`config.mk`:
```
export PLATFORM = ihp-sg13g2
export DESIGN_NAME = preg_free_list_ctrl
export DESIGN_NICKNAME = d
export VERILOG_FILES = /design/src/rtl/preg_free_list_ctrl.sv
export SDC_FILE = /design/constraint.sdc
export NUM_CORES = 1
export LEC_CHECK = 0
export BUFFER_PORTS_ARGS = -buffer_cell sg13g2_buf_2
export CORE_MARGIN = 25
export CORE_UTILIZATION = 50
export DETAILED_ROUTE_END_ITERATION = 16
export HOLD_SLACK_MARGIN = 0.06
export PLACE_DENSITY = 0.68
export SYNTH_ARGS = -nofsm -noshare
export SYNTH_HDL_FRONTEND = slang
export SYNTH_SLANG_ARGS = --single-unit
```
`constraint.sdc`:
```
create_clock -name clk -period 1.2 [get_ports clk]
set_input_delay 0.18 -clock clk [delete_from_list [all_inputs] [get_ports clk]]
set_output_delay 0.18 -clock clk [all_outputs]
set_load 0.01 [all_outputs]
```
`src/rtl/preg_free_list_ctrl.sv`:
```
// Physical-register free list for the rename stage.
// Hands out free physical destinations and takes back registers released at retire.
// After reset the INIT state fills the list with NUM_AREG..NUM_PREG-1, then RUN.
// Optional macro FREELIST_BYPASS_EN: when the list is empty, a register freed in a cycle
// can be granted in that same cycle.
module preg_free_list_ctrl #(
  parameter int unsigned NUM_PREG = 64,
  parameter int unsigned NUM_AREG = 32
) (
  input  logic                                     clk,
  input  logic                                     rst,
  input  logic                                     alloc_req,
  output logic                                     alloc_ready,
  output logic [$clog2(NUM_PREG)-1:0]              alloc_preg,
  input  logic                                     free_valid,
  input  logic [$clog2(NUM_PREG)-1:0]              free_preg,
  output logic                                     init_done,
  output logic [$clog2(NUM_PREG-NUM_AREG):0]       free_count,
  output logic                                     err
);

  localparam int unsigned PW    = $clog2(NUM_PREG);
  localparam int unsigned DEPTH = NUM_PREG - NUM_AREG;
  localparam int unsigned AW    = $clog2(DEPTH);
  localparam int unsigned CW    = AW + 1;

  typedef enum logic [0:0] {StInit, StRun} state_e;

  state_e         state_q, state_d;
  logic [AW-1:0]  head_q, head_d;
  logic [AW-1:0]  tail_q, tail_d;
  logic [CW-1:0]  count_q, count_d;
  logic           err_q, err_d;
  logic [PW-1:0]  mem_q [DEPTH];

  logic           mem_we;
  logic [PW-1:0]  mem_wdata;
  logic           is_run, full, free_ok, free_acc, free_err;
  logic           bypass_hit, alloc_fire, bypass_take, pop, push;

  // Grant path, free acceptance and error detection.
  always_comb begin
    is_run   = (state_q == StRun);
    full     = (count_q == CW'(DEPTH));
    free_ok  = free_valid && is_run && (free_preg != '0);
`ifdef FREELIST_BYPASS_EN
    bypass_hit = free_ok && (count_q == '0);
`else
    bypass_hit = 1'b0;
`endif
    alloc_ready = is_run && ((count_q != '0) || bypass_hit);
    if (!alloc_ready) begin
      alloc_preg = '0;
    end else if (bypass_hit) begin
      alloc_preg = free_preg;
    end else begin
      alloc_preg = mem_q[head_q];
    end
    alloc_fire  = alloc_req && alloc_ready;
    // A full list may still take a free when an alloc makes room in the same cycle.
    free_acc    = free_ok && !(full && !alloc_fire);
    free_err    = free_valid && (!is_run || (free_preg == '0) || (full && !alloc_fire));
    // A bypassed grant consumes the freed register directly; the list is untouched.
    bypass_take = bypass_hit && alloc_fire;
    pop         = alloc_fire && !bypass_take;
    push        = free_acc && !bypass_take;
  end

  // Next-state: INIT fills one entry per cycle, RUN does alloc/free bookkeeping.
  always_comb begin
    state_d   = state_q;
    head_d    = head_q;
    tail_d    = tail_q;
    count_d   = count_q;
    err_d     = err_q | free_err;
    mem_we    = 1'b0;
    mem_wdata = free_preg;
    unique case (state_q)
      StInit: begin
        mem_we    = 1'b1;
        mem_wdata = PW'(NUM_AREG) + PW'(tail_q);
        tail_d    = tail_q + AW'(1);
        count_d   = count_q + CW'(1);
        if (tail_q == AW'(DEPTH - 1)) begin
          state_d = StRun;
        end
      end
      StRun: begin
        mem_we  = push;
        head_d  = head_q + AW'(pop);
        tail_d  = tail_q + AW'(push);
        count_d = count_q + CW'(push) - CW'(pop);
      end
      default: state_d = StInit;
    endcase
  end

  // Control state with synchronous reset.
  always_ff @(posedge clk) begin
    if (rst) begin
      state_q <= StInit;
      head_q  <= '0;
      tail_q  <= '0;
      count_q <= '0;
      err_q   <= 1'b0;
    end else begin
      state_q <= state_d;
      head_q  <= head_d;
      tail_q  <= tail_d;
      count_q <= count_d;
      err_q   <= err_d;
    end
  end

  // Entry storage; contents are don't-care until INIT rewrites them.
  always_ff @(posedge clk) begin
    if (!rst && mem_we) begin
      mem_q[tail_q] <= mem_wdata;
    end
  end

  assign init_done  = is_run;
  assign free_count = count_q;
  assign err        = err_q;

endmodule

```
## Yosys cells after proc, flatten, opt, wreduce, memory -nomap -nowiden

Memories as Yosys holds them, arrays and structs flattened. A register that Yosys moved wholly into a read port is not among the register bits.
Cells that the tools add are included.
Widths: inputs -> output; s select.

- Flip-flop bits (word level): 18
- Memory bits (writable): 192
- Input bits: 10
- Output and inout port bits: 15
- Memories kept: 1

- Add/subtract/negate cells: 7
- Eq/ne operators: 2
- Muxes and demuxes: 11
- Bitwise gates (word level): 2
- Reduce and logical (&&, ||, !) cells: 17

Memory list:

| memory | depth | width | rd ports | clocked after Yosys merged registers in | wr ports | RTL line | text |
|---|---|---|---|---|---|---|---|
| mem_q | 32 | 6 | 1 | 1 | 1 | 34 | `logic [PW-1:0] mem_q [DEPTH];` |

Operators by type and width:

| cell | count |
|---|---|
| $mux 6 | 2 |
| $pmux 6 s2 | 1 |
| $reduce_bool 6->1 | 2 |
| $add 5x1->5 | 2 |
| $mux 5 | 2 |
| $pmux 5 s2 | 1 |
| $logic_and 1x1->1 | 8 |
| $add 6x1->6 | 1 |
| $add 6x1->6 const B | 1 |
| $add 6x5->6 const A | 1 |
| $eq 6x6->1 const B | 1 |
| $logic_not 6->1 | 1 |
| $sub 6x1->6 | 1 |
| $add 5x1->5 const B | 1 |
| $eq 5x5->1 const B | 1 |
| $logic_not 1->1 | 4 |
| $mux 1 | 4 |
| $logic_or 1x1->1 | 2 |
| $pmux 1 s2 | 1 |
| $not 1->1 | 1 |
| $or 1x1->1 | 1 |

## Depth between registers and ports, before layout

Gate-level depths: netlist of the first run.

- Word-level depth: 11
- Depth in mapped cells: 9

## Least setup slack after synthesis of the first run

Ideal clock, no wire load.

- Path kind: register to output
- From: reg with a tool-made name
- To: out alloc_preg[4]
- Arrival time: 1122 ps
- Setup slack: -102 ps
- Cell stages (with the launch flop): 7
- Path buffers: 2
- Path through: dfrbpq_1 buf_4 buf_2 inv_1 mux2_1 o21ai_1 nor4_1

RTL lines:

| what | RTL line | text |
|---|---|---|
| to (decl) | 14 | `output logic [$clog2(NUM_PREG)-1:0] alloc_preg,` |

==> results of run 1 <==
[per-layer routing]
metal,GRT usage,share of wire
Metal2,0.184,0.53
Metal3,0.125,0.45
Metal4,0.000703,0.019
Metal5,0,0
[power groups by stage]
stage	clock (uW)	combinational, uW	sequential (uW)
floorplan	0	432	10100
global placement	0	569	10100
detailed placement	0	574	10100
CTS	5760	601	10000
global route	6020	683	10000
finish	5710	616	10000
[tightest hold or removal path, cell delays in order]
cell and delay, ns:
buf_2 0.06, inv_1 0.06, a21oi_1 0.04, nor2_1 0.05, nor2_1 0.03
[cell usage in the layout (no fill, tap or decap), types with 8 or more instances in the layout]
cell,n
mux2_1,223
nor2b_1,14
buf_8,70
nand4_1,16
mux4_1,48
nor3_1,9
buf_16,39
a21oi_1,8
nor4_2,9
o21ai_1,18
buf_2,56
nand3_1,13
nor2_1,30
dfrbpq_2,9
buf_1,81
nand2b_1,11
nand2_1,16
tiehi,215
buf_4,9
dfrbpq_1,206
[logic make-up after synthesis]
kind of cell | count (synthesis)
AO/OA/AOI/OAI | 39
XOR/XNOR | 6
AND/OR/NAND/NOR | 156
multiplexers | 271
buffers and inverters | 101
other | 1
flip-flops | 215
[repair_timing]
item                                    4_1_cts  5_1_grt
setup buffers                                19        9
hold buffers                                  0        0
endpoints found under the setup margin      204      215
pin swaps                                    21       17
resized for setup                            54       31
[layout make-up]
| class | instances | area, um^2 | share of cell area |
|---|---|---|---|
| flip-flops and latches | 215 | 10500 | 0.426 |
| inverters | 7 | 43.5 | 0.00176 |
| multi-input cells | 472 | 7950 | 0.321 |
| tie cells | 215 | 1560 | 0.0630 |
| repair buffers | 222 | 3260 | 0.132 |
| clock buffers | 33 | 1390 | 0.0561 |
| clock inverters | 1 | 5.44 | 0.000220 |
[state kept, by name, summed over array words and instances, names as in the netlist, named ones only]
name        cells
mem_q         192
free_count      6
head_q          5
tail_q          5
err             1
init_done       1
[worst max-delay path by stage]
stage                  startpoint            end  slack [ns]  cells after the start
CTS                          flop  alloc_preg[5]       -0.47                      6
global route                 flop  alloc_preg[4]       -0.54                      8
global placement     free_preg[4]   mem_q[19][1]       -0.36                      8
finish                       flop  alloc_preg[0]       -0.45                      7
detailed placement   free_preg[4]   mem_q[19][4]       -0.36                      8
floorplan           free_count[2]    mem_q[7][0]       -0.05                      8
[stage by stage]
stage                     total power, uW   util  cell area (um^2)  setup WS, ns  std cells
after floorplan                     10500      -             21200       -0.0525       1003
after global placement              10700  0.590             22400        -0.356       1108
after detailed placement            10700  0.590             22400        -0.358       1108
after CTS                           16400  0.645             24500        -0.474       1161
after global routing                16700  0.651             24800        -0.543       1165
final                               16300  0.651             24800        -0.453       1165
==> out/metrics.yaml, run 1 <==
track_usage: 0.0757
synth_top_area_frac: 0.539
drive_gt1_frac: 0.184
synth_comb_area_leader: "multiplexers"
cp-start-kind: "flop"
yosysUniqueCellTypes: 37
p_sw_uw: 2410
max_slew_margin: 0.873
yosys-top-cells-area: "dfrbpq_1 (54%), mux2_1 (21%), mux4_1 (9.4%)"
ant_nets: 0
place_hpwl_mm: 25.9
slowest_stage: "mux4_1"
rsz0062_at_grt: "true"
antenna_found_initial: 0
synth_xor_area_frac: 0.00445
violations: "negative setup slack"
worst_ep_arrival_time_ns: 1.47
seq_area_frac_synth: 0.539
ios: 25
cts_tree: "built"
routedWlPerCell_um: 30.0
vdd_drop_max_mv: 9.90
die_x_um: 248
synthTopCellsByCount: "mux2_1 (223), dfrbpq_1 (215), mux4_1 (48), nor2_1 (35), buf_2 (33)"
p_int_uw: 13900
slew_violations: 0
ys_seq_elements: 215
yosys-mux-area-fraction: 0.300
cts_made_buffers: 32
yosys.cell_count.top_type: "mux2_1"
crit_path_frequent_cell: "mux4_1"
synth_simple_gate_area_frac: 0.0767
clkTransAtPathRegs_ns: 0.03
metal3WireLength_mm: 15.8
period_share: 1.38
h-tree-depth: 2
min_from: "free_valid"
num_vias: 6765
power_frac_clock: 0.349
drtIter0Drc: 286
power.density_mw_per_mm2: 660
synth_compound_area_frac: 0.0201
wl_metal4_um: 680
whs_endpoint: "err"
drv_fanout: 0
fillers: 1709
grt_pass1_vias: 7505
syn_area_mm2: 0.0196
fin_crit_ns: 1.65
drt_pass1_iterations: 4
via_per_inst: 5.81
grt_max_degree: 9
avgSynthCellArea_um2: 24.8
cts_num_sinks: 215
slowest_delay_ns: 0.23
start_util: 0.514
finalHoldViolCount: 0
syn_inst: 789
final.setup.tns_ns: -27.04
core_mm2: 0.0380
path_delay_family: "multiplexers"
die_h_um: 248
total_leakage_power_uw: 1.03
hold_class: "in2reg"
place.gp.congestion: 0.489
remaining_drc_errors: 0
max_freq_mhz: 605
gr-total-overflow: 0
ys.flop_type: "dfrbpq_1"
min_path_cells: 5
p_seq_frac: 0.613
final_nets: 1175
cp-end-kind: "output port"
cp_num_buf_inv: 3
timing.rr.end: "mem_q[14][4]"
r2r_start: "free_count[5]"
wirelength_metal2_mm: 18.5
reg2reg_slack_ns: -0.17
worst_slew_pin_slew_ns: 0.318
cp.required_ns: 1.02
clk-insertion-delay-late_ns: 0.30
ys.warnings.count: 1
combPwrFrac: 0.038
dieArea_mm2: 0.0614
synth_top_area_cell: "dfrbpq_1"
r2r_cells: 9
status: "complete, but fails checks"
syn2layout_area_growth_pct: 26.6
drv_cap: 0
critPathKind: "reg2out"
swShare: 0.147
wirelength_mm: 35.0
setup_viol: 204
fin_worst_skew_ns: 0.0116
cp_max_fo: 8
clk_path_buf_depth: 3
path_cells: "buf_16 > buf_2 > mux2_1 > mux4_1 > mux4_1 > and2_2 > buf_8"
antennaDiodeCount: 0
root_buffer: "buf_8"
grt_first_pass_wirelength_mm: 54.0
hold_slack_ns: 0.153
fp-row-count: 51
portBuffers: 24
fin_ws_ns: -0.453
taps: 0
Power figures use the tool's default switching activity.
==> run 2: changes to the inputs <==
--- a/config.mk
+++ b/config.mk
@@ -8,8 +8,10 @@
 export BUFFER_PORTS_ARGS = -buffer_cell sg13g2_buf_2
 export CORE_MARGIN = 25
 export CORE_UTILIZATION = 50
+export CTS_CLUSTER_DIAMETER = 40
 export DETAILED_ROUTE_END_ITERATION = 16
-export HOLD_SLACK_MARGIN = 0.06
+export HOLD_SLACK_MARGIN = 0.15
+export MAX_ROUTING_LAYER = Metal4
 export PLACE_DENSITY = 0.68
 export SYNTH_ARGS = -nofsm -noshare
 export SYNTH_HDL_FRONTEND = slang
==> out/metrics.yaml, run 2 (synthesis gave the netlist of run 1 again) <==
grt_pass1_vias: 7750
post-place-ws_ns: -0.358
reg2reg_slack_ns: -0.19
dp_cells: 1108
worst_ep_arrival_time_ns: 1.47
period_share: 1.38
violations: "negative setup slack"
taps: 0
vdd_drop_max_mv: 15.4
num_vias: 6932
clk-insertion-delay-late_ns: 0.31
cp-start-kind: "flop"
cp_max_fo: 8
max_slew_margin: 0.872
hold_class: "in2reg"
cp-end-kind: "output port"
regMostFlops: "mem_q"
cts_num_sinks: 215
grt_max_degree: 9
track_usage: 0.108
fin_crit_ns: 1.65
drive_gt1_frac: 0.211
fin_worst_skew_ns: 0.00934
root_buffer: "buf_8"
cts_made_buffers: 51
rsz0062_at_grt: "true"
routedWlPerCell_um: 29.5
max_freq_mhz: 605
ios: 25
power.density_mw_per_mm2: 800
gr-total-overflow: 0
h-tree-depth: 3
setup_viol: 202
fp-row-count: 51
wirelength_mm: 36.1
largest_reg_flops: 192
start_util: 0.514
final_nets: 1198
clkTransAtPathRegs_ns: 0.02
drtIter0Drc: 342
ant_nets: 0
antennaDiodeCount: 0
cp.required_ns: 1.02
dieArea_mm2: 0.0614
status: "complete, but fails checks"
syn2layout_area_growth_pct: 34.2
final_common_cell: "mux2_1"
place_hpwl_mm: 25.9
grt_first_pass_wirelength_mm: 55.6
cts_tree: "built"
via_per_inst: 5.66
antenna_found_initial: 0
die_h_um: 248
worst_slew_pin_slew_ns: 0.320
critPathKind: "reg2out"
place.gp.congestion: 0.602
clk_path_buf_depth: 3
fin_ws_ns: -0.453
remaining_drc_errors: 0
finalHoldViolCount: 0
drv_fanout: 0
core_mm2: 0.0380
layout.cells.non_filler: 1225
slew_violations: 0
total_leakage_power_uw: 0.976
portBuffers: 24
drt_pass1_iterations: 4
final_cell_mix: "mux2_1 (223), tiehi (215), dfrbpq_1 (206)"
drv_cap: 0
die_x_um: 248
run 2: cell types whose count changed in the layout (fill, tap and decap cells not counted), moves of 2 or more:
cell,before,now
buf_16,39,60
buf_8,70,85
inv_2,0,11
buf_1,81,89
buf_2,56,50
inv_1,7,13
inv_4,1,4
nand2_1,16,14
nand2_2,3,5
nor2_1,30,32
nor2_2,6,4
run 2: worst paths after layout:
kind | startpoint | end | depth (start not counted)
worst max-delay path | flop | alloc_preg[4] | 9
worst min-delay path | rst | flop | 3
worst max register to register | free_count[4] | mem_q[15][3] | 9
worst min register to register | err | err | 2
run 2: cell type report:
class,count,area [um^2]
Fill cell,1603,11800
Sequential cell,215,10500
Inverter,7,43.5
Multi-Input combinational cell,472,7950
Tie cell,215,1560
Clock buffer,69,2800
Clock inverter,21,151
Timing Repair Buffer,226,3180
run 2: timing repair:
item / in CTS / in global routing
pin swaps: 17 / 20
gates cloned: 0 / 0
resized for setup: 45 / 32
endpoints found under the setup margin: 204 / 218
setup buffers: 16 / 14
hold buffers: 1 / 0
hold endpoints to repair: 1 / 0
run 2: worst max-delay path: stages, from the launching register on:
cell and delay [ns]:
dfrbpq_2 0.23, buf_16 0.11, buf_8 0.07, mux4_1 0.24
nand2_1 0.06, nand3_1 0.12, o21ai_1 0.09, nor4_2 0.06
buf_2 0.09, buf_8 0.08
run 2: power by group:
group          switching [uW]  internal, uW  total (uW)
clock                    2870          7490       10400
sequential               66.7          9960       10000
combinational             314           305         619
run 2: per-stage QoR:
step	util	hold slack [ns]	total power (uW)	cell area, um^2	TNS [ns]
finish	0.690	0.183	21000	26200	-31.73
global route	0.690	0.190	21500	26200	-49.95
CTS	0.682	0.162	21000	26000	-33.96
detailed placement	0.590	0.297	10700	22400	-35.70
global placement	0.590	0.295	10700	22400	-30.90
floorplan	-	0.299	10500	21200	-7.55
run 2: metal layers:
metal | vias up | GRT usage | wire [um] | share of wire
Metal1 | 3693 | - | - | -
Metal3 | 114 | 0.126 | 15800 | 0.44
Metal4 | 0 | 0.00323 | 814 | 0.023
Metal5 | - | - | 0 | 0
Metal2 | 3125 | 0.190 | 19400 | 0.54
